Note: the PDK is modified. The flow below ran on IHP SG13G2 with a modified .lib file, in which the cells' delays, pin capacitances and power were randomly rescaled. The results are therefore not those of the original IHP SG13G2. The other PDK files (.lef, .gds, wire RC) are unchanged.

File: src/rtl/calc_pkg.sv
// Shared encodings and arithmetic helpers for calc_ctrl (CALC_MUL_EN selects hardware multiply).
// No logic of its own; purely types, constants and combinational helpers.
package calc_pkg;

  typedef enum logic [3:0] {
    CMD_ADD = 4'd10,
    CMD_SUB = 4'd11,
    CMD_MUL = 4'd12,
    CMD_EQ  = 4'd13,
    CMD_NEG = 4'd14,
    CMD_CLR = 4'd15
  } cmd_e;

  typedef enum logic [2:0] {
    ST_OP1,
    ST_OP2,
    ST_CALC,
    ST_RES,
    ST_ERR
  } state_e;

  typedef enum logic [1:0] {
    STAT_EDIT   = 2'b00,
    STAT_BUSY   = 2'b01,
    STAT_ERROR  = 2'b10,
    STAT_RESULT = 2'b11
  } status_e;

  localparam int MAG_W = 27;

  function automatic logic [31:0] max_val(input int digits);
    logic [31:0] p;
    p = 32'd1;
    for (int i = 0; i < digits; i++) p = p * 32'd10;
    return p - 32'd1;
  endfunction

  function automatic logic [31:0] mag32(input logic signed [31:0] v);
    return v[31] ? -v : v;
  endfunction

  // Keeps the sign of the operand: -3 followed by 5 becomes -35.
  function automatic logic signed [31:0] append_digit(input logic signed [31:0] v,
                                                      input logic [3:0]        d);
    logic signed [31:0] d32;
    d32 = $signed({28'd0, d});
    return v[31] ? (v * 32'sd10 - d32) : (v * 32'sd10 + d32);
  endfunction

endpackage

File: src/rtl/calc_mul_seq.sv
// Iterative shift-add multiplier of two MAG_W-bit magnitudes, built only under CALC_MUL_EN.
// 1 load cycle + MAG_W iterations, done pulses with prod valid; start is not backpressured.
module calc_mul_seq
  import calc_pkg::*;
(
  input  logic                 clock,
  input  logic                 reset,
  input  logic                 start,
  input  logic [MAG_W-1:0]     a,
  input  logic [MAG_W-1:0]     b,
  output logic                 busy,
  output logic                 done,
  output logic [2*MAG_W-1:0]   prod
);

  localparam int PROD_W = 2 * MAG_W;

  logic [PROD_W-1:0] acc_q, acc_d;
  logic [PROD_W-1:0] mcand_q, mcand_d;
  logic [MAG_W-1:0]  mplier_q, mplier_d;
  logic [4:0]        cnt_q, cnt_d;
  logic              busy_q, busy_d;
  logic              done_q, done_d;

  always_comb begin
    acc_d    = acc_q;
    mcand_d  = mcand_q;
    mplier_d = mplier_q;
    cnt_d    = cnt_q;
    busy_d   = busy_q;
    done_d   = 1'b0;
    if (start) begin
      acc_d    = '0;
      mcand_d  = PROD_W'(a);
      mplier_d = b;
      cnt_d    = 5'(MAG_W);
      busy_d   = 1'b1;
    end else if (busy_q) begin
      if (mplier_q[0]) acc_d = acc_q + mcand_q;
      mcand_d  = mcand_q << 1;
      mplier_d = mplier_q >> 1;
      cnt_d    = cnt_q - 5'd1;
      if (cnt_q == 5'd1) begin
        busy_d = 1'b0;
        done_d = 1'b1;
      end
    end
  end

  always_ff @(posedge clock or negedge reset) begin
    if (!reset) begin
      acc_q    <= '0;
      mcand_q  <= '0;
      mplier_q <= '0;
      cnt_q    <= '0;
      busy_q   <= 1'b0;
      done_q   <= 1'b0;
    end else begin
      acc_q    <= acc_d;
      mcand_q  <= mcand_d;
      mplier_q <= mplier_d;
      cnt_q    <= cnt_d;
      busy_q   <= busy_d;
      done_q   <= done_d;
    end
  end

  assign busy = busy_q;
  assign done = done_q;
  assign prod = acc_q;

endmodule

File: src/rtl/calc_ctrl.sv
// Calculator command sequencer; CALC_MUL_EN adds the shift-add multiplier, else cmd 12 errors.
// Outputs registered (1 cycle); add/sub busy 1 cycle, mul busy MAG_W+1; cmd_ready low only in CALC.
module calc_ctrl
  import calc_pkg::*;
#(
  parameter int DIGITS = 8
) (
  input  logic        clock,
  input  logic        reset,
  input  logic [3:0]  cmd,
  input  logic        cmd_valid,
  output logic        cmd_ready,
  output logic [31:0] value,
  output logic [1:0]  status
);

  localparam logic [31:0] MAX_VAL = max_val(DIGITS);
  localparam logic [3:0]  DIG_MAX = 4'(DIGITS);

  state_e             state_q, state_d;
  logic signed [31:0] a_q, a_d;
  logic signed [31:0] b_q, b_d;
  logic [3:0]         cnt_q, cnt_d;
  cmd_e               op_q, op_d;
  logic [31:0]        value_q, value_d;
  status_e            status_q, status_d;

  logic               accept;
  logic signed [31:0] addsub_res;
  logic signed [31:0] calc_res;
  logic               calc_ovf;
  logic               res_vld;

  assign accept     = cmd_valid && (state_q != ST_CALC);
  assign addsub_res = (op_q == CMD_SUB) ? (a_q - b_q) : (a_q + b_q);

`ifdef CALC_MUL_EN
  localparam int PROD_W = 2 * MAG_W;

  logic               mul_start;
  logic               mul_busy;
  logic               mul_done;
  logic [PROD_W-1:0]  mul_prod;
  logic signed [31:0] mul_res;
  logic               mul_ovf;

  calc_mul_seq u_mul (
    .clock (clock),
    .reset (reset),
    .start (mul_start),
    .a     (MAG_W'(mag32(a_q))),
    .b     (MAG_W'(mag32(b_q))),
    .busy  (mul_busy),
    .done  (mul_done),
    .prod  (mul_prod)
  );

  // A and B are frozen during CALC, so the sign can be taken from them at completion.
  always_comb begin
    mul_ovf = mul_prod > PROD_W'(MAX_VAL);
    mul_res = (a_q[31] ^ b_q[31]) ? -$signed(mul_prod[31:0]) : $signed(mul_prod[31:0]);
  end
`endif

  always_comb begin
    state_d  = state_q;
    a_d      = a_q;
    b_d      = b_q;
    cnt_d    = cnt_q;
    op_d     = op_q;
    calc_res = addsub_res;
    calc_ovf = mag32(addsub_res) > MAX_VAL;
    res_vld  = 1'b1;
`ifdef CALC_MUL_EN
    mul_start = 1'b0;
    if (op_q == CMD_MUL) begin
      calc_res = mul_res;
      calc_ovf = mul_ovf;
      res_vld  = mul_done && !mul_busy;
    end
`endif

    if (state_q == ST_CALC) begin
      if (res_vld) begin
        cnt_d = '0;
        if (calc_ovf) begin
          a_d     = '0;
          state_d = ST_ERR;
        end else begin
          a_d     = calc_res;
          state_d = ST_RES;
        end
      end
    end else if (accept) begin
      if (cmd == CMD_CLR) begin
        state_d = ST_OP1;
        a_d     = '0;
        b_d     = '0;
        cnt_d   = '0;
        op_d    = CMD_ADD;
      end else if (state_q != ST_ERR) begin
        if (cmd < CMD_ADD) begin
          if (state_q == ST_RES) begin
            a_d     = $signed({28'd0, cmd});
            cnt_d   = 4'd1;
            state_d = ST_OP1;
          end else if (cnt_q < DIG_MAX) begin
            cnt_d = cnt_q + 4'd1;
            if (state_q == ST_OP1) a_d = append_digit(a_q, cmd);
            else                   b_d = append_digit(b_q, cmd);
          end
        end else if (cmd == CMD_EQ) begin
          if (state_q == ST_OP2) begin
            state_d = ST_CALC;
`ifdef CALC_MUL_EN
            mul_start = (op_q == CMD_MUL);
`endif
          end
        end else if (cmd == CMD_NEG) begin
          // Negate whatever is on the display: B once digits are typed, otherwise A.
          if (state_q == ST_OP2 && cnt_q != 4'd0) b_d = -b_q;
          else                                    a_d = -a_q;
        end else begin
`ifndef CALC_MUL_EN
          if (cmd == CMD_MUL) begin
            state_d = ST_ERR;
            a_d     = '0;
            b_d     = '0;
            cnt_d   = '0;
          end else
`endif
          begin
            op_d = cmd_e'(cmd);
            if (state_q != ST_OP2) begin
              b_d     = '0;
              cnt_d   = '0;
              state_d = ST_OP2;
            end
          end
        end
      end
    end

    case (state_d)
      ST_OP1: begin
        value_d  = a_d;
        status_d = STAT_EDIT;
      end
      ST_OP2: begin
        value_d  = (cnt_d != 4'd0) ? b_d : a_d;
        status_d = STAT_EDIT;
      end
      ST_CALC: begin
        value_d  = value_q;
        status_d = STAT_BUSY;
      end
      ST_RES: begin
        value_d  = a_d;
        status_d = STAT_RESULT;
      end
      default: begin
        value_d  = '0;
        status_d = STAT_ERROR;
      end
    endcase
  end

  always_ff @(posedge clock or negedge reset) begin
    if (!reset) begin
      state_q  <= ST_OP1;
      a_q      <= '0;
      b_q      <= '0;
      cnt_q    <= '0;
      op_q     <= CMD_ADD;
      value_q  <= '0;
      status_q <= STAT_EDIT;
    end else begin
      state_q  <= state_d;
      a_q      <= a_d;
      b_q      <= b_d;
      cnt_q    <= cnt_d;
      op_q     <= op_d;
      value_q  <= value_d;
      status_q <= status_d;
    end
  end

  assign cmd_ready = (state_q != ST_CALC);
  assign value     = value_q;
  assign status    = status_q;

endmodule

File: config.mk
export PLATFORM = ihp-sg13g2
export DESIGN_NAME = calc_ctrl
export DESIGN_NICKNAME = d
export VERILOG_FILES = /design/src/rtl/calc_pkg.sv /design/src/rtl/calc_mul_seq.sv /design/src/rtl/calc_ctrl.sv
export SDC_FILE = /design/constraint.sdc
export NUM_CORES = 1
export LEC_CHECK = 0
export BUFFER_PORTS_ARGS = -buffer_cell sg13g2_buf_2
export CAP_MARGIN = 25
export CORE_UTILIZATION = 45
export CTS_BUF_LIST = sg13g2_buf_8
export CTS_CLUSTER_DIAMETER = 120
export DETAILED_ROUTE_END_ITERATION = 10
export LIB_FILES = /design/modified/sg13g2_stdcell_typ_1p20V_25C.lib
export PLACE_DENSITY = 0.71
export SLEW_MARGIN = 20
export SYNTH_ARGS = -nofsm -noshare
export SYNTH_HDL_FRONTEND = slang
export SYNTH_SLANG_ARGS = --single-unit
File: constraint.sdc
create_clock -name clock -period 6.75 [get_ports clock]
set_input_delay 0 -clock clock [delete_from_list [all_inputs] [get_ports clock]]
set_output_delay 0 -clock clock [all_outputs]
set_load 0.01 [all_outputs]
File: ihp-sg13g2_excerpts/config.mk
# Some lines of ihp-sg13g2/config.mk
# A value set with ?= is a default, which the design's own settings replace.
export DONT_USE_CELLS += \
sg13g2_lgcp_1 \
sg13g2_sighold \
sg13g2_slgcp_1 \
sg13g2_dfrbp_2
export IO_PLACER_V ?= Metal2
export IO_PLACER_H ?= Metal3
export MIN_ROUTING_LAYER    ?= Metal2
export MAX_ROUTING_LAYER    ?= Metal5
File: ihp-sg13g2_excerpts/tech.lef
# Some lines of ihp-sg13g2/lef/sg13g2_tech.lef
LAYER Metal1
  TYPE ROUTING ;
  DIRECTION HORIZONTAL ;
  PITCH 0.42 ;
  WIDTH 0.16 ;
END Metal1
LAYER Metal2
  TYPE ROUTING ;
  DIRECTION VERTICAL ;
  PITCH 0.48 ;
  WIDTH 0.20 ;
END Metal2
LAYER Metal3
  TYPE ROUTING ;
  DIRECTION HORIZONTAL ;
  PITCH 0.42 ;
  WIDTH 0.20 ;
END Metal3
LAYER Metal4
  TYPE ROUTING ;
  DIRECTION VERTICAL ;
  PITCH 0.48 ;
  WIDTH 0.20 ;
END Metal4
LAYER Metal5
  TYPE ROUTING ;
  DIRECTION HORIZONTAL ;
  PITCH 0.42 ;
  WIDTH 0.20 ;
END Metal5
# Some lines of ihp-sg13g2/lef/sg13g2_stdcell.lef
SITE CoreSite
  CLASS CORE ;
  SIZE 0.48 BY 3.78 ;
END CoreSite
File: ihp-sg13g2_excerpts/setRC.tcl
# Some lines of ihp-sg13g2/setRC.tcl
# kohm/um and pF/um, for estimates until the routed wires are extracted.
set_layer_rc -layer Metal2 -resistance 2.53519E-03 -capacitance 1.69121E-04
set_layer_rc -layer Metal3 -resistance 1.54329E-03 -capacitance 1.82832E-04
set_layer_rc -layer Metal4 -resistance 6.31424E-04 -capacitance 1.66454E-04
set_layer_rc -layer Metal5 -resistance 6.84051E-04 -capacitance 8.57431E-05
set_wire_rc -signal -resistance 2.07259E-03 -capacitance 1.73072E-04
set_wire_rc -clock -resistance 2.48603E-03 -capacitance 1.44812E-04
File: ihp-sg13g2_excerpts/modified/cells.lib
/* Modified .lib (not the original IHP SG13G2 values) */
/* An excerpt, not the whole library; the values are the modified ones that the flow read. It holds,
   for a selection of cell families, the type with the most instances after synthesis of the first
   run. It also covers part of the worst setup path after synthesis of the first run. Delay tables
   are given for some arcs of that path, cut to the rows and columns near its slews and loads. Where
   several tables fit an arc's edges, the slowest sets its delay; tables that set no delay on this
   path are left out. The other tables are samples, cut to their first index points. Everything else
   is left out. */
/* /design/modified/sg13g2_stdcell_typ_1p20V_25C.lib (modified) */
library (sg13g2_stdcell_typ_1p20V_25C) {
  delay_model : table_lookup;
  capacitive_load_unit (1,pf);
  leakage_power_unit : "1pW";
  time_unit : "1ns";
  voltage_unit : "1V";
  nom_voltage : 1.2;
  power_lut_template (POWER_7x7ds1) {
    variable_1 : input_transition_time;
    variable_2 : total_output_net_capacitance;
  }
  lu_table_template (TIMING_DELAY_7x7ds1) {
    variable_1 : input_net_transition;
    variable_2 : total_output_net_capacitance;
  }
  power_lut_template (passive_POWER_7x1ds1) {
    variable_1 : input_transition_time;
  }
  cell (sg13g2_a21oi_1) {
    area : 9.072;
    cell_leakage_power : 133.938;
    pin (Y) {
      direction : "output";
      function : "!((A1*A2)+B1)";
    }
    pin (A1) {
      direction : "input";
      capacitance : 0.00373726;
      rise_capacitance : 0.00370254;
      fall_capacitance : 0.00377198;
    }
    pin (A2) {
      direction : "input";
      capacitance : 0.00378137;
      rise_capacitance : 0.00383882;
      fall_capacitance : 0.00372392;
    }
    pin (B1) {
      direction : "input";
      capacitance : 0.00356908;
      rise_capacitance : 0.00365651;
      fall_capacitance : 0.00348166;
    }
  }
  cell (sg13g2_a221oi_1) {
    area : 14.5152;
    pin (Y) {
      direction : "output";
      function : "!((A1*A2)+(B1*B2)+C1)";
      timing () {
        related_pin : "B2";
        timing_sense : negative_unate;
        timing_type : combinational;
        when : "(A1 * !A2 * B1 * !C1)";
        cell_rise (TIMING_DELAY_7x7ds1) {
          index_1 ("0.174, 0.3294");
          index_2 ("0.001, 0.0234");
          values ( \
            "0.152764, 0.353411", \
            "0.184357, 0.403509" \
          );
        }
      }
    }
    pin (A1) {
      direction : "input";
      capacitance : 0.00367852;
      rise_capacitance : 0.00364715;
      fall_capacitance : 0.00370989;
    }
    pin (A2) {
      direction : "input";
      capacitance : 0.00372306;
      rise_capacitance : 0.00378294;
      fall_capacitance : 0.0036632;
    }
    pin (B1) {
      direction : "input";
      capacitance : 0.00362642;
      rise_capacitance : 0.0036161;
      fall_capacitance : 0.00363673;
    }
    pin (B2) {
      direction : "input";
      capacitance : 0.00374553;
      rise_capacitance : 0.00382571;
      fall_capacitance : 0.00366537;
    }
    pin (C1) {
      direction : "input";
      capacitance : 0.00354132;
      rise_capacitance : 0.00363738;
      fall_capacitance : 0.00344525;
    }
  }
  cell (sg13g2_and2_1) {
    area : 9.072;
    cell_leakage_power : 187.15;
    pin (X) {
      direction : "output";
      function : "(A*B)";
    }
    pin (A) {
      direction : "input";
      capacitance : 0.00363586;
      rise_capacitance : 0.00363845;
      fall_capacitance : 0.00363326;
    }
    pin (B) {
      direction : "input";
      capacitance : 0.00362665;
      rise_capacitance : 0.00370298;
      fall_capacitance : 0.00355032;
    }
  }
  cell (sg13g2_and4_1) {
    area : 14.5152;
    pin (X) {
      direction : "output";
      function : "(A*B*C*D)";
      timing () {
        related_pin : "B";
        timing_sense : positive_unate;
        timing_type : combinational;
        cell_rise (TIMING_DELAY_7x7ds1) {
          index_1 ("0.0186, 0.0966");
          index_2 ("0.001, 0.0234");
          values ( \
            "0.118652, 0.196041", \
            "0.146053, 0.223707" \
          );
        }
      }
    }
    pin (A) {
      direction : "input";
      capacitance : 0.00338877;
      rise_capacitance : 0.00336965;
      fall_capacitance : 0.00340789;
    }
    pin (B) {
      direction : "input";
      capacitance : 0.00356898;
      rise_capacitance : 0.00361827;
      fall_capacitance : 0.00351967;
    }
    pin (C) {
      direction : "input";
      capacitance : 0.0035624;
      rise_capacitance : 0.00362501;
      fall_capacitance : 0.0034998;
    }
    pin (D) {
      direction : "input";
      capacitance : 0.00357378;
      rise_capacitance : 0.00364989;
      fall_capacitance : 0.00349767;
    }
  }
  cell (sg13g2_buf_1) {
    area : 7.2576;
    cell_leakage_power : 133.484;
    pin (X) {
      direction : "output";
      function : "A";
    }
    pin (A) {
      direction : "input";
      capacitance : 0.00323665;
      rise_capacitance : 0.0032786;
      fall_capacitance : 0.00319469;
    }
  }
  cell (sg13g2_buf_4) {
    area : 14.5152;
    pin (X) {
      direction : "output";
      function : "A";
      timing () {
        related_pin : "A";
        timing_sense : positive_unate;
        timing_type : combinational;
        cell_rise (TIMING_DELAY_7x7ds1) {
          index_1 ("0.0186, 0.0966, 0.174");
          index_2 ("0.001, 0.0936, 0.156");
          values ( \
            "0.0765317, 0.15819, 0.205734", \
            "0.121567, 0.204502, 0.251799", \
            "0.153435, 0.239041, 0.286155" \
          );
        }
      }
    }
    pin (A) {
      direction : "input";
      capacitance : 0.00529407;
      rise_capacitance : 0.00551866;
      fall_capacitance : 0.00506951;
    }
  }
  cell (sg13g2_dfrbpq_1) {
    area : 48.9888;
    cell_leakage_power : 1194.61;
    pin (Q) {
      direction : "output";
      function : "IQ";
      timing () {
        related_pin : "CLK";
        timing_sense : non_unate;
        timing_type : rising_edge;
        cell_fall (TIMING_DELAY_7x7ds1) {
          index_1 ("0.0186, 0.0966, 0.174");
          index_2 ("0.001, 0.0234");
          values ( \
            "0.161999, 0.219574", \
            "0.201489, 0.259196", \
            "0.228036, 0.285712" \
          );
        }
      }
    }
    pin (CLK) {
      direction : "input";
      capacitance : 0.00318513;
      rise_capacitance : 0.00341475;
      fall_capacitance : 0.00291724;
      internal_power () {
        rise_power (passive_POWER_7x1ds1) {
          index_1 ("0.0186, 0.0966");
          values ( \
            "0.0138085, 0.0133256" \
          );
        }
      }
    }
    pin (D) {
      direction : "input";
      capacitance : 0.00163256;
      rise_capacitance : 0.00162096;
      fall_capacitance : 0.00164418;
    }
    pin (RESET_B) {
      direction : "input";
      capacitance : 0.00584966;
      rise_capacitance : 0.00586108;
      fall_capacitance : 0.00584014;
    }
    ff (IQ,IQN) {
      clear : "RESET_B'";
      clocked_on : "CLK";
      next_state : "D";
    }
  }
  cell (sg13g2_inv_1) {
    area : 5.4432;
    cell_leakage_power : 105.215;
    pin (Y) {
      direction : "output";
      function : "!(A)";
      timing () {
        related_pin : "A";
        timing_sense : negative_unate;
        timing_type : combinational;
        cell_rise (TIMING_DELAY_7x7ds1) {
          index_1 ("0.0186, 0.0966");
          index_2 ("0.001, 0.0234");
          values ( \
            "0.0300245, 0.123949", \
            "0.0581568, 0.185973" \
          );
        }
      }
    }
    pin (A) {
      direction : "input";
      capacitance : 0.00372769;
      rise_capacitance : 0.00379496;
      fall_capacitance : 0.00366042;
    }
  }
  cell (sg13g2_mux2_1) {
    area : 18.144;
    cell_leakage_power : 544.409;
    pin (X) {
      direction : "output";
      function : "(!S*A0)+(S*A1)";
      timing () {
        related_pin : "S";
        timing_sense : negative_unate;
        timing_type : combinational;
        when : "(A0 * !A1)";
        cell_fall (TIMING_DELAY_7x7ds1) {
          index_1 ("0.0186, 0.0966");
          index_2 ("0.001, 0.0234");
          values ( \
            "0.213455, 0.315213", \
            "0.264868, 0.366515" \
          );
        }
      }
    }
    pin (A0) {
      direction : "input";
      capacitance : 0.00375374;
      rise_capacitance : 0.00381106;
      fall_capacitance : 0.00369641;
    }
    pin (A1) {
      direction : "input";
      capacitance : 0.00389422;
      rise_capacitance : 0.00395132;
      fall_capacitance : 0.00383713;
    }
    pin (S) {
      direction : "input";
      capacitance : 0.00681792;
      rise_capacitance : 0.0068804;
      fall_capacitance : 0.00675544;
    }
  }
  cell (sg13g2_nand2_1) {
    area : 7.2576;
    cell_leakage_power : 121.056;
    pin (Y) {
      direction : "output";
      function : "!(A*B)";
    }
    pin (A) {
      direction : "input";
      capacitance : 0.00389601;
      rise_capacitance : 0.00395231;
      fall_capacitance : 0.0038397;
    }
    pin (B) {
      direction : "input";
      capacitance : 0.00402046;
      rise_capacitance : 0.00417964;
      fall_capacitance : 0.00386127;
    }
  }
  cell (sg13g2_nand4_1) {
    area : 10.8864;
    pin (Y) {
      direction : "output";
      function : "!(A*B*C*D)";
      timing () {
        related_pin : "D";
        timing_sense : negative_unate;
        timing_type : combinational;
        cell_fall (TIMING_DELAY_7x7ds1) {
          index_1 ("0.0186, 0.0966");
          index_2 ("0.001, 0.0234, 0.039");
          values ( \
            "0.13356, 0.420033, 0.617337", \
            "0.175158, 0.466876, 0.664761" \
          );
        }
      }
    }
    pin (A) {
      direction : "input";
      capacitance : 0.00387589;
      rise_capacitance : 0.00391833;
      fall_capacitance : 0.00383343;
    }
    pin (B) {
      direction : "input";
      capacitance : 0.00406396;
      rise_capacitance : 0.00419442;
      fall_capacitance : 0.00393348;
    }
    pin (C) {
      direction : "input";
      capacitance : 0.00408924;
      rise_capacitance : 0.00423687;
      fall_capacitance : 0.00394162;
    }
    pin (D) {
      direction : "input";
      capacitance : 0.00404911;
      rise_capacitance : 0.00421371;
      fall_capacitance : 0.00388452;
    }
  }
  cell (sg13g2_nor2_1) {
    area : 7.2576;
    cell_leakage_power : 89.5574;
    pin (Y) {
      direction : "output";
      function : "!(A+B)";
    }
    pin (A) {
      direction : "input";
      capacitance : 0.00349678;
      rise_capacitance : 0.00346401;
      fall_capacitance : 0.00352956;
    }
    pin (B) {
      direction : "input";
      capacitance : 0.00335692;
      rise_capacitance : 0.00344169;
      fall_capacitance : 0.00327214;
    }
  }
  cell (sg13g2_nor4_2) {
    area : 21.7728;
    pin (Y) {
      direction : "output";
      function : "!(A+B+C+D)";
      timing () {
        related_pin : "A";
        timing_sense : negative_unate;
        timing_type : combinational;
        cell_rise (TIMING_DELAY_7x7ds1) {
          index_1 ("0.0186, 0.0966, 0.174");
          index_2 ("0.001, 0.0468");
          values ( \
            "0.102308, 0.355225", \
            "0.125727, 0.37915", \
            "0.141049, 0.397122" \
          );
        }
      }
    }
    pin (A) {
      direction : "input";
      capacitance : 0.00662271;
      rise_capacitance : 0.0065462;
      fall_capacitance : 0.00669921;
    }
    pin (B) {
      direction : "input";
      capacitance : 0.00657473;
      rise_capacitance : 0.00655478;
      fall_capacitance : 0.00659467;
    }
    pin (C) {
      direction : "input";
      capacitance : 0.00652287;
      rise_capacitance : 0.00655517;
      fall_capacitance : 0.00649057;
    }
    pin (D) {
      direction : "input";
      capacitance : 0.00636407;
      rise_capacitance : 0.00657648;
      fall_capacitance : 0.00615165;
    }
  }
  cell (sg13g2_o21ai_1) {
    area : 9.072;
    cell_leakage_power : 160.833;
    pin (Y) {
      direction : "output";
      function : "!((A1+A2)*B1)";
      timing () {
        related_pin : "A2";
        timing_sense : negative_unate;
        timing_type : combinational;
        cell_rise (TIMING_DELAY_7x7ds1) {
          index_1 ("0.0186, 0.0966");
          index_2 ("0.001, 0.0234");
          values ( \
            "0.0713502, 0.263964", \
            "0.107235, 0.30743" \
          );
        }
      }
      internal_power () {
        related_pin : "B1";
        rise_power (POWER_7x7ds1) {
          index_1 ("0.0186, 0.0966, 0.174");
          index_2 ("0.001, 0.0234, 0.039");
          values ( \
            "0.0019678, 0.00256453, 0.00255567", \
            "0.00178959, 0.00229028, 0.00233556", \
            "0.00196188, 0.0021222, 0.00228064" \
          );
        }
      }
    }
    pin (A1) {
      direction : "input";
      capacitance : 0.00323669;
      rise_capacitance : 0.00332561;
      fall_capacitance : 0.00314776;
    }
    pin (A2) {
      direction : "input";
      capacitance : 0.00320698;
      rise_capacitance : 0.00338644;
      fall_capacitance : 0.00302751;
    }
    pin (B1) {
      direction : "input";
      capacitance : 0.00308124;
      rise_capacitance : 0.00316764;
      fall_capacitance : 0.00299485;
    }
  }
  cell (sg13g2_or2_1) {
    area : 9.072;
    cell_leakage_power : 191.875;
    pin (X) {
      direction : "output";
      function : "(A+B)";
    }
    pin (A) {
      direction : "input";
      capacitance : 0.00328344;
      rise_capacitance : 0.00327087;
      fall_capacitance : 0.00329599;
    }
    pin (B) {
      direction : "input";
      capacitance : 0.00305517;
      rise_capacitance : 0.00312412;
      fall_capacitance : 0.00298621;
    }
  }
  cell (sg13g2_or4_1) {
    area : 14.5152;
    pin (X) {
      direction : "output";
      function : "(A+B+C+D)";
      timing () {
        related_pin : "B";
        timing_sense : positive_unate;
        timing_type : combinational;
        cell_fall (TIMING_DELAY_7x7ds1) {
          index_1 ("0.0186, 0.0966");
          index_2 ("0.001, 0.0234, 0.039");
          values ( \
            "0.172259, 0.254845, 0.29402", \
            "0.197458, 0.280194, 0.319541" \
          );
        }
      }
    }
    pin (A) {
      direction : "input";
      capacitance : 0.00344184;
      rise_capacitance : 0.00345936;
      fall_capacitance : 0.00342432;
    }
    pin (B) {
      direction : "input";
      capacitance : 0.00332121;
      rise_capacitance : 0.00336789;
      fall_capacitance : 0.00327454;
    }
    pin (C) {
      direction : "input";
      capacitance : 0.00327764;
      rise_capacitance : 0.00334544;
      fall_capacitance : 0.00320985;
    }
    pin (D) {
      direction : "input";
      capacitance : 0.00316845;
      rise_capacitance : 0.00330714;
      fall_capacitance : 0.00302975;
    }
  }
  cell (sg13g2_xnor2_1) {
    area : 14.5152;
    cell_leakage_power : 260.988;
    pin (Y) {
      direction : "output";
      function : "!(A^B)";
      timing () {
        related_pin : "A";
        timing_sense : non_unate;
        timing_type : combinational;
        cell_rise (TIMING_DELAY_7x7ds1) {
          index_1 ("0.0186, 0.0966");
          index_2 ("0.001, 0.0234");
          values ( \
            "0.0821381, 0.281487", \
            "0.123726, 0.33006" \
          );
        }
      }
      internal_power () {
        related_pin : "B";
        rise_power (POWER_7x7ds1) {
          index_1 ("0.0186, 0.0966, 0.174");
          index_2 ("0.001, 0.0234, 0.039");
          values ( \
            "0.0122502, 0.0121993, 0.0119213", \
            "0.0117309, 0.0119737, 0.0119147", \
            "0.0117395, 0.0119952, 0.0119105" \
          );
        }
      }
    }
    pin (A) {
      direction : "input";
      capacitance : 0.00607153;
      rise_capacitance : 0.00610738;
      fall_capacitance : 0.00603569;
    }
    pin (B) {
      direction : "input";
      capacitance : 0.00549537;
      rise_capacitance : 0.00551838;
      fall_capacitance : 0.00547237;
    }
  }
}
The following results are with the modified .lib, not the original.
# Word-level counts from Yosys, hierarchy flattened
# Cells that the tools add are included.
[word_totals]
reg_bits = 109
word_cells = 113
out_inout_bits = 35
in_bits = 7
[classes]
n_eq_ne = 18
n_reduce_logical = 10
magnitude_cmp = 3
bitwise = 1
mul = 2
add_sub_neg = 10
n_mux = 62
[op_table]
columns = ["op", "count"]
rows = [
  ["32-bit 2-to-1 mux", 31],
  ["32-bit negator", 3],
  ["32-bit case mux with 3 select lines", 1],
  ["4-bit 2-to-1 mux", 17],
  ["32-bit by 5-bit adder with 32-bit output", 2],
  ["32-bit by 4-bit multiplier with 31-bit output (second input constant)", 2],
  ["32-bit by 5-bit subtractor with 32-bit output", 2],
  ["3-bit 2-to-1 mux", 12],
  ["32-bit adder", 1],
  ["32-bit by 27-bit greater-than comparator with 1-bit output (second input constant)", 1],
  ["32-bit subtractor", 1],
  ["4-bit equality test (second input constant)", 5],
  ["3-bit by 2-bit equality test with 1-bit output (second input constant)", 4],
  ["4-bit < comparator (second input constant)", 2],
  ["2-bit != test (second input constant)", 4],
  ["4-bit nonzero test", 2],
  ["7-bit AND reduction", 1],
  ["3-bit by 1-bit equality test with 1-bit output (second input constant)", 2],
  ["3-bit logical NOT", 2],
  ["2-bit case mux with 3 select lines", 1],
  ["4-bit by 1-bit adder with 4-bit output (second input constant)", 1],
  ["2-bit OR reduction", 2],
  ["3-bit by 1-bit != test with 1-bit output (second input constant)", 1],
  ["3-bit by 2-bit != test with 1-bit output (second input constant)", 1],
  ["other kinds (4)", 5],
]

# Longest topological paths before layout
# Gate-level depths: netlist of the first run.
[depth]
depth_word = 13
mapped_depth = 30

# Least setup slack after synthesis of the first run
# OpenSTA, ideal clock, no wires.
[synth_path]
path_kind = "register -> register"
startpoint = "reg b_q[3]"
endpoint = "reg value_q[7] (netlist: value[7])"
setup_slack_ps = 1907
arrival_time_ps = 4711
synth_period_minus_slack_ps = 4843
path_stages_with_launch = 27
n_path_buf = 7
cell_sequence = "dfrbpq_1 buf_8 or4_1 buf_4 nor4_2 buf_4 and4_1 buf_2 nand4_1 buf_2 nor3_1 nor2_1 xnor2_1 nand2_1 nand4_1 nand3_1 a221oi_1 nand2b_1 and3_2 mux2_1 o21ai_1 nand3_1 buf_4 a21oi_2 buf_8 a221oi_1 a21oi_1"
[synth_via]
elab_chain_cells = 13
word_cells_on_any_way = 33
classes_between = "6 x add/sub; 1 x mul; 1 x order compare; 3 x eq/ne; 20 x mux; 2 x reduce/logical"
[synth_rtl]
columns = ["element", "line_no", "source"]
rows = [
  ["from (decl)", "calc_ctrl.sv:22", "logic signed [31:0] b_q, b_d;"],
  ["from (signal assigned)", "calc_ctrl.sv:172", "b_q <= '0;"],
  ["from (signal assigned)", "calc_ctrl.sv:180", "b_q <= b_d;"],
  ["32-bit by 4-bit multiplier with 31-bit output", "calc_pkg.sv:47", "return v[31] ? (v * 32'sd10 - d32) : (v * 32'sd10 + d32);"],
  ["32-bit by 5-bit adder with 32-bit output or 32-bit by 5-bit subtractor with 32-bit output (tied branches)", "calc_pkg.sv:47", ""],
  ["32-bit 2-to-1 mux", "calc_pkg.sv:47", ""],
  ["32-bit 2-to-1 mux", "calc_ctrl.sv:109", "if (state_q == ST_OP1) a_d = append_digit(a_q, cmd);"],
  ["32-bit 2-to-1 mux", "calc_ctrl.sv:107", "end else if (cnt_q < DIG_MAX) begin"],
  ["32-bit 2-to-1 mux", "calc_ctrl.sv:103", "if (state_q == ST_RES) begin"],
  ["32-bit 2-to-1 mux", "calc_ctrl.sv:102", "if (cmd < CMD_ADD) begin"],
  ["32-bit 2-to-1 mux", "calc_ctrl.sv:101", "end else if (state_q != ST_ERR) begin"],
  ["32-bit 2-to-1 mux", "calc_ctrl.sv:95", "if (cmd == CMD_CLR) begin"],
  ["32-bit 2-to-1 mux", "calc_ctrl.sv:94", "end else if (accept) begin"],
  ["32-bit 2-to-1 mux", "calc_ctrl.sv:83", "if (state_q == ST_CALC) begin"],
  ["32-bit 2-to-1 mux", "calc_ctrl.sv:150", "value_d = (cnt_d != 4'd0) ? b_d : a_d;"],
  ["32-bit case mux with 3 select lines", "calc_ctrl.sv:144", "case (state_d)"],
  ["to (signal assigned)", "calc_ctrl.sv:183", "value_q <= value_d;"],
  ["to (decl)", "calc_ctrl.sv:25", "logic [31:0] value_q, value_d;"],
]
# Parallel ways exist; a longest one is shown, timed or not.
# A chain may end at the register's enable or synchronous reset.

# Worst setup path in the final report of the first run
[layout_path]
startpoint = "reg b_q[2]"
endpoint = "reg value_q[9] (netlist: value[9])"
[layout_via]
word_cells_on_any_way = 33
classes_between = "6 x add/sub; 1 x mul; 1 x order compare; 3 x eq/ne; 20 x mux; 2 x reduce/logical"
[layout_rtl]
columns = ["element", "line_no", "source"]
rows = [
  ["32-bit adder or 32-bit subtractor (tied branches)", "calc_ctrl.sv:35", "assign addsub_res = (op_q == CMD_SUB) ? (a_q - b_q) : (a_q + b_q);"],
  ["32-bit 2-to-1 mux *", "calc_ctrl.sv:35", ""],
  ["32-bit negator", "calc_pkg.sv:39", "return v[31] ? -v : v;"],
  ["32-bit 2-to-1 mux", "calc_pkg.sv:39", ""],
  ["32-bit by 27-bit greater-than comparator with 1-bit output", "calc_ctrl.sv:72", "calc_ovf = mag32(addsub_res) > MAX_VAL;"],
  ["32-bit 2-to-1 mux *", "calc_ctrl.sv:86", "if (calc_ovf) begin"],
  ["32-bit 2-to-1 mux *", "calc_ctrl.sv:83", ""],
  ["via a_d[9]", "calc_ctrl.sv:21", "logic signed [31:0] a_q, a_d;"],
  ["32-bit 2-to-1 mux", "calc_ctrl.sv:150", ""],
  ["32-bit case mux with 3 select lines *", "calc_ctrl.sv:144", ""],
]
# The timed path passes the listed nets; every way through them passes the cells marked *.

# Cells and area after synthesis of the first run, for the excerpt's cell types
[synth_cells_by_type]
columns = ["cell", "count", "area_um2"]
rows = [
  ["o21ai_1", 416, 3774.0],
  ["buf_1", 341, 2474.8],
  ["nand2_1", 340, 2467.6],
  ["a21oi_1", 316, 2866.8],
  ["nor2_1", 306, 2220.8],
  ["xnor2_1", 206, 2990.1],
  ["a221oi_1", 130, 1887.0],
  ["inv_1", 128, 696.7],
  ["dfrbpq_1", 109, 5339.8],
  ["and2_1", 81, 734.8],
  ["nand4_1", 73, 794.7],
  ["or2_1", 69, 626.0],
  ["mux2_1", 57, 1034.2],
  ["or4_1", 25, 362.9],
  ["and4_1", 19, 275.8],
  ["buf_4", 16, 232.2],
  ["nor4_2", 5, 108.9],
  ["other types (18)", 876, 9364.6],
  ["all cells", 3513, 38251.6],
]

# Worst setup path after synthesis of the first run, arc by arc
# OpenSTA, ideal clock, no wires.
[synth_launch]
path_kind = "register -> register"
launch_clock_arrival_ns = 0.0000
[synth_path_arcs]
columns = ["cell", "pins", "edge_in_out", "input_transition_ns", "fanout", "load_cap_pF", "cell_delay_ns", "t_out_ns"]
rows = [
  ["dfrbpq_1", "CLK to Q", "rise to fall", 0.0000, 1, 0.0120, 0.1810, 0.1810],
  ["buf_8", "A to X", "fall to fall", 0.0485, 10, 0.0362, 0.0969, 0.2779],
  ["or4_1", "B to X", "fall to fall", 0.0324, 1, 0.0051, 0.1917, 0.4696],
  ["buf_4", "A to X", "fall to fall", 0.0463, 7, 0.0276, 0.1018, 0.5714],
  ["nor4_2", "A to Y", "fall to rise", 0.0394, 2, 0.0098, 0.1569, 0.7283],
  ["buf_4", "A to X", "rise to rise", 0.1323, 10, 0.0400, 0.1717, 0.9000],
  ["and4_1", "B to X", "rise to rise", 0.0647, 1, 0.0038, 0.1446, 1.0446],
  ["buf_2", "A to X", "rise to rise", 0.0396, 6, 0.0228, 0.1076, 1.1521],
  ["nand4_1", "D to Y", "rise to fall", 0.0625, 1, 0.0037, 0.1916, 1.3438],
  ["buf_2", "A to X", "fall to fall", 0.1786, 8, 0.0273, 0.1722, 1.5160],
  ["nor3_1", "C to Y", "fall to rise", 0.0628, 4, 0.0140, 0.1720, 1.6879],
  ["nor2_1", "B to Y", "rise to fall", 0.1958, 1, 0.0055, 0.0713, 1.7592],
  ["(+3 left out)", "n/a", "n/a", "n/a", "n/a", "n/a", "n/a", "n/a"],
  ["nand3_1", "C to Y", "rise to fall", 0.1684, 2, 0.0097, 0.2524, 2.7142],
  ["a221oi_1", "B2 to Y", "fall to rise", 0.1901, 4, 0.0138, 0.2713, 2.9855],
  ["nand2b_1", "A_N to Y", "rise to rise", 0.2393, 3, 0.0115, 0.2425, 3.2280],
  ["and3_2", "B to X", "rise to rise", 0.1035, 3, 0.0168, 0.1737, 3.4017],
  ["mux2_1", "S to X", "rise to fall", 0.0579, 1, 0.0030, 0.2486, 3.6503],
  ["o21ai_1", "A2 to Y", "fall to rise", 0.0554, 2, 0.0167, 0.2254, 3.8757],
  ["nand3_1", "B to Y", "rise to fall", 0.2430, 1, 0.0051, 0.2220, 4.0978],
  ["buf_4", "A to X", "fall to fall", 0.1513, 7, 0.0289, 0.1484, 4.2461],
  ["a21oi_2", "A1 to Y", "fall to rise", 0.0445, 4, 0.0416, 0.1682, 4.4143],
  ["buf_8", "A to X", "rise to rise", 0.1925, 10, 0.0457, 0.1521, 4.5665],
  ["a221oi_1", "A2 to Y", "rise to fall", 0.0467, 1, 0.0035, 0.0761, 4.6425],
  ["a21oi_1", "B1 to Y", "fall to rise", 0.0825, 1, 0.0016, 0.0683, 4.7108],
]
[synth_path_end]
arrival_time_ns = 4.7108
required_time_ns = 6.6182
setup_slack_ns = 1.9073

The following results are with the modified .lib, not the original.
==> impl_metrics.env, run 1 <==
export IMPL_status="finished with violations"
export IMPL_failed_checks="fanout limit"
export IMPL_h_tree_depth=4
export IMPL_cts_tree="built"
export IMPL_cpPeakStageDelay_ns=0.52
export IMPL_port_buffer_count=41
export IMPL_first_iter_violations=2587
export IMPL_dr_pass1_iters=5
export IMPL_peakVddDrop_uv=9050
export IMPL_route_detailed_drc=0
export IMPL_r2r_end="value[9]"
export IMPL_drt_antenna_violating_nets=0
export IMPL_die_height_um=327
export IMPL_grt_metal2_usage_pct=29.6
export IMPL_clock_skew_ns=0.0137
export IMPL_antenna_found_initial=0
export IMPL_syn_inst=3513
export IMPL_drv_fanout=1
export IMPL_whs_ns=0.201
export IMPL_n_antenna_cell=0
export IMPL_synth_nets=3520
export IMPL_cellLeakagePower_nw=6130
export IMPL_drive_above_1_share_pct=2.34
export IMPL_cts_num_sinks=109
export IMPL_fmax_ghz=0.161
export IMPL_min_delay_path_depth=4
export IMPL_dieArea_mm2=0.107
export IMPL_crit_type="reg -> reg"
export IMPL_relSlewSlack_pct=67.7
export IMPL_yosysTopAreaCellShare_pct=14.0
export IMPL_grt_pass1_vias=24073
export IMPL_place_hpwl_mm=87.6
export IMPL_dr_total_vias=26320
export IMPL_ys_warnings_count=1
export IMPL_hold_viol=0
export IMPL_design_area_mm2=0.0388
export IMPL_wl_mm=105
export IMPL_die_w_um=327
export IMPL_grt_max_degree=17
export IMPL_viasPerCell=7.35
export IMPL_start_util_pct=45.8
export IMPL_final_util_pct=46.4
export IMPL_cap_violations=0
export IMPL_fin_crit_sh_pct=92.1
export IMPL_r2r_slack_ns=0.53
export IMPL_grtUsagemetal4_pct=0.756
export IMPL_syn_area_per_cell_um2=10.9
export IMPL_synth_seq_cells=109
export IMPL_maxSlewViolCount=0
export IMPL_io_pins=42
export IMPL_netlist_top_cells_area="dfrbpq_1 (14%), o21ai_1 (9.9%), xnor2_1 (7.8%)"
export IMPL_taps=0
export IMPL_wire_per_inst_um=29.4
export IMPL_r2r_cells=23
export IMPL_worstPathRequired_ns=6.92
export IMPL_slowest_stage="xnor2_1"
export IMPL_syn_cell_area_mm2=0.0383
export IMPL_setup_violations=0
export IMPL_grt_pass1_wl_mm=162
export IMPL_start_kind="flop"
export IMPL_fillers=5423
export IMPL_hold_class="in -> reg"
export IMPL_crit_arrival_ns=6.39
export IMPL_min_from="cmd_valid"
export IMPL_cts_clk_slew_worst_paths_ns=0.05
export IMPL_track_usage_pct=12.6
export IMPL_routabilityCongestion=0.569
export IMPL_final_nets=3589
export IMPL_place_area_mm2=0.0383
export IMPL_setup_tns_ns=0
export IMPL_hold_path_endpoint="a_q[0]"
export IMPL_grt_overflow_total=0
export IMPL_insertion_delay_ns=0.31
export IMPL_numCtsBuffers=17
export IMPL_core_mm2=0.0836
export IMPL_path_max_fanout=8
export IMPL_ys_seq_area_share_pct=14.0
export IMPL_row_count=76
export IMPL_worstPathCellList="buf_1 -> nor3_1 -> a22oi_1 -> xnor2_1 -> xnor2_1 -> or3_1 -> a21o_1 -> a221oi_1 -> o21ai_1 -> nand4_1 -> nand3_1 -> a221oi_1 -> nand2b_1 -> and3_2 -> mux2_1 -> o21ai_1 -> buf_2 -> buf_1 -> buf_1 -> nand4_1 -> o21ai_1 -> a221oi_1 -> a21oi_1"
export IMPL_rr_startpoint="b_q[2]"
export IMPL_power_density_mw_per_mm2=252
export IMPL_worst_pin_slew_ns=0.809
export IMPL_gr_usage_metal3_pct=20.6
export IMPL_top_usage_layer="Metal2"
export IMPL_cts_root_buf="buf_8"
export IMPL_clock_path_buffers=2
export IMPL_synth_top_area_cell="dfrbpq_1"
export IMPL_grt_setup_unrepaired="no"
export IMPL_cp_end_kind="flop"
export IMPL_period_needed_ns=6.22
export IMPL_yosysUniqueCellTypes=35
export IMPL_syn_to_final_growth_pct=1.45
==> metrics by stage <==
stage	power [mW]	setup WS (ns)	instances
global placement	9.05	0.721	3553
detailed placement	9.11	0.473	3553
CTS	9.55	0.448	3573
global route	10.4	0.0301	3583
floorplan	7.72	1.91	3513
finish	9.77	0.533	3583
==> cell families (layout without fill, tap and decap cells) <==
kind of cell	Yosys count	after routing	share of synthesized area [%]
AND/OR/NAND/NOR	1475	1475	34.2
XOR/XNOR	276	276	10.5
AO/OA/AOI/OAI	1062	1062	28.3
multiplexers	57	57	2.70
flip-flops	109	109	14.0
buffers and inverters	534	604	10.4
==> report_power, final <==
| part | total [mW] | internal [mW] | switching (mW) |
|---|---|---|---|
| Clock | 0.430 | 0.225 | 0.200 |
| Combinational | 7.56 | 2.97 | 4.59 |
| Sequential | 1.78 | 1.52 | 0.260 |
| Total | 9.77 | 4.72 | 5.05 |
==> sequential cells by signal, summed over array words and instances, names as in the netlist <==
register,flops
a_q,32
b_q,32
value,32
cnt_q,4
op_q,4
state_q,3
status,2
==> cell type report <==
type	instances	area, um2	area share (%)
inverter	130	711	1.83
multi-input combinational	2870	28900	74.6
clock inverter	3	16.3	0.0421
sequential	109	5340	13.8
clock buffer	17	401	1.03
timing repair buffer	454	3400	8.75
==> Yosys cell counts (all sizes together) <==
cell / n
a21o: 67
a21oi: 317
a221oi: 130
a22oi: 132
and2: 81
and3: 32
and4: 19
buf: 404
dfrbpq: 109
inv: 130
mux2: 57
nand2: 343
nand2b: 78
nand3: 158
nand3b: 19
nand4: 73
nor2: 306
nor2b: 50
nor3: 122
nor4: 71
o21ai: 416
or2: 69
or3: 29
or4: 25
xnor2: 206
xor2: 70
==> worst max path at each step <==
stage	startpoint	endpoint	slack [ns]
final	b_q[2]	value[9]	0.53
after global routing	b_q[2]	value[9]	0.03
after CTS	b_q[3]	value[23]	0.45
after detailed placement	b_q[3]	value[25]	0.47
after global placement	b_q[4]	value[26]	0.72
after floorplan	b_q[3]	value[7]	1.91
==> placed cells by master, fill, tap and decap left out, drive strengths merged, types with 25 or more instances in the layout <==
cell type  instances
xnor2            206
mux2              57
and2              81
inv              133
nor4              71
a22oi            132
nand2b            78
or4               25
nand2            343
o21ai            416
a21oi            317
nor2b             50
nor2             306
or2               69
dfrbpq           109
nor3             122
and3              32
xor2              70
a21o              67
buf              470
nand3            158
a221oi           130
nand4             73
or3               29
==> repair_timing <==
| action | 4_1_cts | 5_1_grt |
|---|---|---|
| resized for setup | 0 | 1 |
| setup buffers | 0 | 9 |
| hold buffers | 0 | 1 |
| endpoints found under the hold margin | 0 | 4 |
| setup endpoints to repair | 0 | 36 |
==> per-layer routing <==
| metal | up-vias | wire length, um |
|---|---|---|
| Metal4 | 54 | 9960 |
| Metal3 | 1499 | 48500 |
| Metal5 | - | 724 |
| Metal1 | 12579 | - |
| Metal2 | 12188 | 46300 |
==> critical path: cells and delay by family, from the launching register on <==
kind | cells | cell delay, ns
compound gates | 9 | 1.94
xor+xnor | 2 | 0.91
simple gates | 7 | 1.83
flops | 1 | 0.22
mux | 1 | 0.27
buf+inv | 4 | 0.87
(Power assumes the default switching activity.)
==> inputs of run 2 (changes only) <==
--- a/config.mk
+++ b/config.mk
@@ -5,6 +5,7 @@
 export SDC_FILE = /design/constraint.sdc
 export NUM_CORES = 1
 export LEC_CHECK = 0
+export ABC_AREA = 1
 export BUFFER_PORTS_ARGS = -buffer_cell sg13g2_buf_2
 export CAP_MARGIN = 25
 export CORE_UTILIZATION = 45
The following results are with the modified .lib, not the original.
==> impl_metrics.env, run 2 <==
export IMPL_start_kind="flop"
export IMPL_dr_pass1_iters=5
export IMPL_antenna_found_initial=0
export IMPL_syn_area_per_cell_um2=10.3
export IMPL_crit_family="simple AND/OR/NAND/NOR gates"
export IMPL_crit_arrival_ns=6.51
export IMPL_crit_type="reg -> reg"
export IMPL_routabilityCongestion=0.504
export IMPL_cts_num_sinks=109
export IMPL_setup_ws_ns=0.420
export IMPL_synth_seq_cells=109
export IMPL_status="finished with violations"
export IMPL_failed_checks="fanout limit"
export IMPL_yosysUniqueCellTypes=39
export IMPL_final_nets=3153
export IMPL_ys_seq_area_share_pct=16.9
export IMPL_synth_nets=3071
export IMPL_port_buffer_count=41
export IMPL_route_detailed_drc=0
export IMPL_fillers=4592
export IMPL_cp_num_buf_inv=7
export IMPL_wire_per_inst_um=23.2
export IMPL_dp_cells=3115
export IMPL_yosysMostFrequentCell="nor2_1"
export IMPL_track_usage_pct=10.7
export IMPL_r2r_slack_ns=0.42
export IMPL_clock_path_buffers=2
export IMPL_fmax_ghz=0.158
export IMPL_r2r_end="value[28]"
export IMPL_numCtsBuffers=17
export IMPL_core_mm2=0.0691
export IMPL_fin_crit_sh_pct=93.8
export IMPL_cellLeakagePower_nw=5060
export IMPL_drive_above_1_share_pct=8.93
export IMPL_worst_pin_slew_ns=0.582
export IMPL_die_w_um=300
export IMPL_hold_viol=0
export IMPL_final_cell_mix="nor2_1 (875), inv_1 (459), nor3_1 (318)"
export IMPL_place_hpwl_mm=61.7
export IMPL_n_antenna_cell=0
export IMPL_cp_end_kind="flop"
export IMPL_die_height_um=300
export IMPL_syn_cell_area_mm2=0.0317
export IMPL_timing_critical_path_mode_cell="and2_2"
export IMPL_synth_commonest_cells="nor2_1 (876), inv_1 (456), nor3_1 (318)"
export IMPL_drv_fanout=1
export IMPL_stdcell_count=3147
export IMPL_taps=0
export IMPL_drt_antenna_violating_nets=0
export IMPL_slowest_stage="dfrbpq_1"
export IMPL_maxSlewViolCount=0
export IMPL_min_from="cmd_valid"
export IMPL_min_delay_path_depth=4
export IMPL_cts_tree="built"
export IMPL_dr_total_vias=19563
export IMPL_layout_commonest_cell="nor2_1"
export IMPL_relSlewSlack_pct=76.8
export IMPL_syn_inst=3064
export IMPL_multiInputGateArea_mm2=0.0210
export IMPL_start_util_pct=45.8
export IMPL_grt_max_degree=17
export IMPL_wl_mm=73.2
export IMPL_cpPeakStageDelay_ns=0.28
export IMPL_place_ws_ns=0.286
export IMPL_viasPerCell=6.22
export IMPL_cts_clk_slew_worst_paths_ns=0.05
export IMPL_ys_warnings_count=1
export IMPL_r2r_cells=49
export IMPL_hold_class="in -> reg"
export IMPL_io_pins=42
export IMPL_synth_top_area_cell="nor2_1"
export IMPL_ff_latch_area_mm2=0.00534
export IMPL_rr_startpoint="b_q[2]"
export IMPL_row_count=69
export IMPL_peakVddDrop_uv=5670
export IMPL_grt_overflow_total=0
export IMPL_setup_tns_ns=0
export IMPL_cts_root_buf="buf_8"
export IMPL_cap_violations=0
export IMPL_grt_pass1_wl_mm=117
export IMPL_yosysTopAreaCellShare_pct=20.1
export IMPL_path_max_fanout=8
export IMPL_clock_skew_ns=0.0131
export IMPL_hold_path_endpoint="cnt_q[0]"
export IMPL_period_needed_ns=6.33
export IMPL_h_tree_depth=4
export IMPL_syn_to_final_growth_pct=0.201
export IMPL_grt_pass1_vias=18880
export IMPL_setup_violations=0
export IMPL_first_iter_violations=1204
export IMPL_synthFlopType="dfrbpq_1"
export IMPL_netlist_top_cells_area="nor2_1 (20%), dfrbpq_1 (17%), nor3_1 (9.1%)"
export IMPL_worstPathRequired_ns=6.93
export IMPL_insertion_delay_ns=0.31
export IMPL_dieArea_mm2=0.0902
export IMPL_power_density_mw_per_mm2=225
[run 2: cell types whose count changed after synthesis, moves of 142 or more]
| cell | change |
|---|---|
| buf_1 | -237 |
| inv_1 | +328 |
| nand2_1 | -274 |
| nand3_1 | -142 |
| nor2_1 | +570 |
| nor3_1 | +196 |
| o21ai_1 | -399 |
[run 2: final cells by class]
cell class | instances | area share [%]
Clock buffer | 17 | 1.26
Clock inverter | 3 | 0.0515
Inverter | 518 | 9.31
Multi-Input combinational cell | 2245 | 66.3
Sequential cell | 109 | 16.8
Timing Repair Buffer | 255 | 6.25
[run 2: worst min-delay path: stages]
cell and delay [ns]:
buf_2 0.16, a221oi_1 0.12, a21oi_1 0.05, nor2_1 0.04
[run 2: cells by family (layout without fill, tap and decap cells)]
family / count (synthesis) / after routing / share of synthesized area [%]
XOR/XNOR: 129 / 129 / 5.91
AND/OR/NAND/NOR: 1683 / 1683 / 46.1
multiplexers: 3 / 3 / 0.172
flip-flops: 109 / 109 / 16.9
buffers and inverters: 710 / 793 / 16.9
AO/OA/AOI/OAI: 430 / 430 / 14.0
[run 2: power by group]
group	internal (mW)	total, mW	switching, mW
Combinational	1.79	4.98	3.19
Sequential	1.52	1.74	0.224
Clock	0.225	0.428	0.198
Total	3.53	7.14	3.61
[run 2: routing by layer]
metal	global-route usage (%)	routed length, um	up-vias
Metal5	0.0843	455	-
Metal4	0.312	4710	30
Metal3	18.2	34300	742
Metal2	24.6	33700	8725
Metal1	-	-	10066
[run 2: timing repair]
item                       4_1_cts  5_1_grt
hold endpoints to repair         4        0
resized for setup                0       16
hold buffers                     1        0
setup endpoints to repair        0       36
setup buffers                    0       11
[run 2: how the worst max path moves through the flow]
stage	startpoint	to	slack, ns	depth (start not counted)
after floorplan	b_q[2]	value[15]	1.15	53
after global placement	b_q[2]	value[31]	0.48	49
after detailed placement	b_q[2]	value[2]	0.29	50
after CTS	b_q[2]	value[2]	0.26	50
after global routing	b_q[2]	value[22]	-0.0003	50
final	b_q[2]	value[28]	0.42	49
[run 2: stage by stage]
step	utilization, %	cell area [um2]	hold slack (ns)	total power, mW
floorplan	-	31700	0.102	5.83
global placement	45.0	31100	0.251	6.55
detailed placement	45.0	31100	0.257	6.59
CTS	45.6	31500	0.0954	7.04
global route	45.9	31700	0.122	7.71
finish	45.9	31700	0.114	7.14
==> inputs of run 3 (changes only) <==
--- a/config.mk
+++ b/config.mk
@@ -6,14 +6,13 @@
 export NUM_CORES = 1
 export LEC_CHECK = 0
 export ABC_AREA = 1
-export BUFFER_PORTS_ARGS = -buffer_cell sg13g2_buf_2
 export CAP_MARGIN = 25
 export CORE_UTILIZATION = 45
-export CTS_BUF_LIST = sg13g2_buf_8
 export CTS_CLUSTER_DIAMETER = 120
 export DETAILED_ROUTE_END_ITERATION = 10
+export DONT_BUFFER_PORTS = 1
 export LIB_FILES = /design/modified/sg13g2_stdcell_typ_1p20V_25C.lib
-export PLACE_DENSITY = 0.71
+export PLACE_DENSITY = 0.7
 export SLEW_MARGIN = 20
 export SYNTH_ARGS = -nofsm -noshare
 export SYNTH_HDL_FRONTEND = slang
The following results are with the modified .lib, not the original.
==> impl_metrics.env, run 3 (same netlist as run 2, synthesis figures left out) <==
export IMPL_status="finished with violations"
export IMPL_failed_checks="fanout limit"
export IMPL_relSlewSlack_pct=75.3
export IMPL_power_density_mw_per_mm2=232
export IMPL_hold_viol=0
export IMPL_io_pins=42
export IMPL_track_usage_pct=10.7
export IMPL_row_count=69
export IMPL_start_util_pct=45.8
export IMPL_cts_num_sinks=109
export IMPL_routabilityCongestion=0.536
export IMPL_core_mm2=0.0691
export IMPL_dr_total_vias=19318
export IMPL_whs_ns=0.0484
export IMPL_worst_pin_slew_ns=0.620
export IMPL_insertion_delay_ns=0.41
export IMPL_design_area_mm2=0.0316
export IMPL_dr_pass1_iters=5
export IMPL_fillers=4597
export IMPL_crit_arrival_ns=6.56
export IMPL_dr_wl_metal4_mm=4.41
export IMPL_first_iter_violations=1183
export IMPL_fmax_ghz=0.159
export IMPL_place_area_mm2=0.0305
export IMPL_clock_skew_ns=0.0118
export IMPL_setup_ws_ns=0.476
export IMPL_setup_violations=0
export IMPL_die_w_um=300
export IMPL_clock_path_buffers=2
export IMPL_grt_overflow_total=0
export IMPL_cap_violations=0
export IMPL_final_nets=3100
export IMPL_antenna_found_initial=0
export IMPL_numCtsBuffers=17
export IMPL_syn_to_final_growth_pct=-0.333
export IMPL_place_ws_ns=0.239
export IMPL_path_max_fanout=7
export IMPL_fin_crit_sh_pct=93.0
export IMPL_wire_per_inst_um=24.1
export IMPL_cp_end_kind="flop"
export IMPL_n_antenna_cell=0
export IMPL_crit_type="reg -> reg"
export IMPL_grt_max_degree=110
export IMPL_wl_metal2_mm=34.9
export IMPL_grt_metal2_usage_pct=24.8
export IMPL_route_detailed_drc=0
export IMPL_taps=0
export IMPL_wl_mm=74.6
export IMPL_wl_metal3_mm=34.6
export IMPL_drt_antenna_violating_nets=0
export IMPL_start_kind="flop"
export IMPL_h_tree_depth=4
export IMPL_cts_clk_slew_worst_paths_ns=0.04
export IMPL_gr_usage_metal3_pct=18.1
export IMPL_viasPerCell=6.24
export IMPL_cts_tree="built"
export IMPL_dieArea_mm2=0.0902
export IMPL_drive_above_1_share_pct=7.63
export IMPL_peakVddDrop_uv=5890
export IMPL_maxSlewViolCount=0
export IMPL_cts_root_buf="buf_8"
export IMPL_final_util_pct=45.7
export IMPL_layout_commonest_cell="nor2_1"
export IMPL_slowest_stage="dfrbpq_1"
export IMPL_final_cell_mix="nor2_1 (875), inv_1 (456), nor3_1 (318)"
export IMPL_cellLeakagePower_nw=5090
export IMPL_hold_class="in -> reg"
export IMPL_grt_pass1_wl_mm=116
export IMPL_power_total_mw=7.32
export IMPL_grtUsagemetal4_pct=0.212
export IMPL_die_height_um=300
export IMPL_port_buffer_count=0
export IMPL_grt_pass1_vias=18438
export IMPL_worstPathRequired_ns=7.04
export IMPL_period_needed_ns=6.27
export IMPL_timing_critical_path_mode_cell="and2_2"
export IMPL_drv_fanout=1
export IMPL_cpPeakStageDelay_ns=0.29
export IMPL_place_hpwl_mm=61.1
export IMPL_top_usage_layer="Metal2"
## run 3: worst max-delay path, delay by kind of cell, from the launching register on
kind	cells	cell delay [ns]
AO/OA/AOI/OAI	2	0.23
XOR/XNOR	1	0.25
buffers and inverters	7	0.90
flip-flops	1	0.29
AND/OR/NAND/NOR	38	4.50
## run 3: what timing repair did
item | 4_1_cts | 5_1_grt
setup buffers | 0 | 6
resized for setup | 0 | 8
endpoints found under the setup margin | 0 | 31
hold buffers | 3 | 0
hold endpoints to repair | 113 | 0
## run 3: layout make-up
| cell class | instances | area (um2) | share of cell area (%) |
|---|---|---|---|
| Multi-Input combinational cell | 2245 | 21000 | 66.4 |
| Sequential cell | 109 | 5340 | 16.9 |
| Inverter | 518 | 2950 | 9.36 |
| Timing Repair Buffer | 202 | 1530 | 4.85 |
| Clock buffer | 20 | 771 | 2.44 |
## run 3: power breakdown
group / total [mW] / internal (mW) / switching [mW]
logic: 4.85 / 1.73 / 3.12
clock network: 0.697 / 0.445 / 0.247
registers: 1.77 / 1.52 / 0.254
## run 3: worst paths after layout
| check | slack (ns) | depth (start not counted) | end | start |
|---|---|---|---|---|
| max in group asynchronous | 5.39 | 5 | value[26] | reset |
| min in group asynchronous | 0.58 | 2 | state_q[2] | reset |
| max reg2reg | 0.48 | 48 | value[30] | b_q[0] |
| min reg2reg | 0.29 | 1 | op_q[2] | op_q[2] |
| min | 0.05 | 5 | b_q[30] | cmd_valid |
| max | 0.48 | 48 | value[30] | b_q[0] |
## run 3: stage by stage
step                      setup TNS (ns)  instances
after global routing            -0.00192       3094
after global placement                 0       3046
after floorplan                        0       3064
after detailed placement               0       3046
after CTS                              0       3069
final                                  0       3094
## run 3: per-layer routing
layer | vias to the layer above | share of wire, %
Metal2 | 8614 | 47
Metal5 | - | 0.95
Metal4 | 33 | 5.9
Metal1 | 9980 | -
Metal3 | 691 | 46
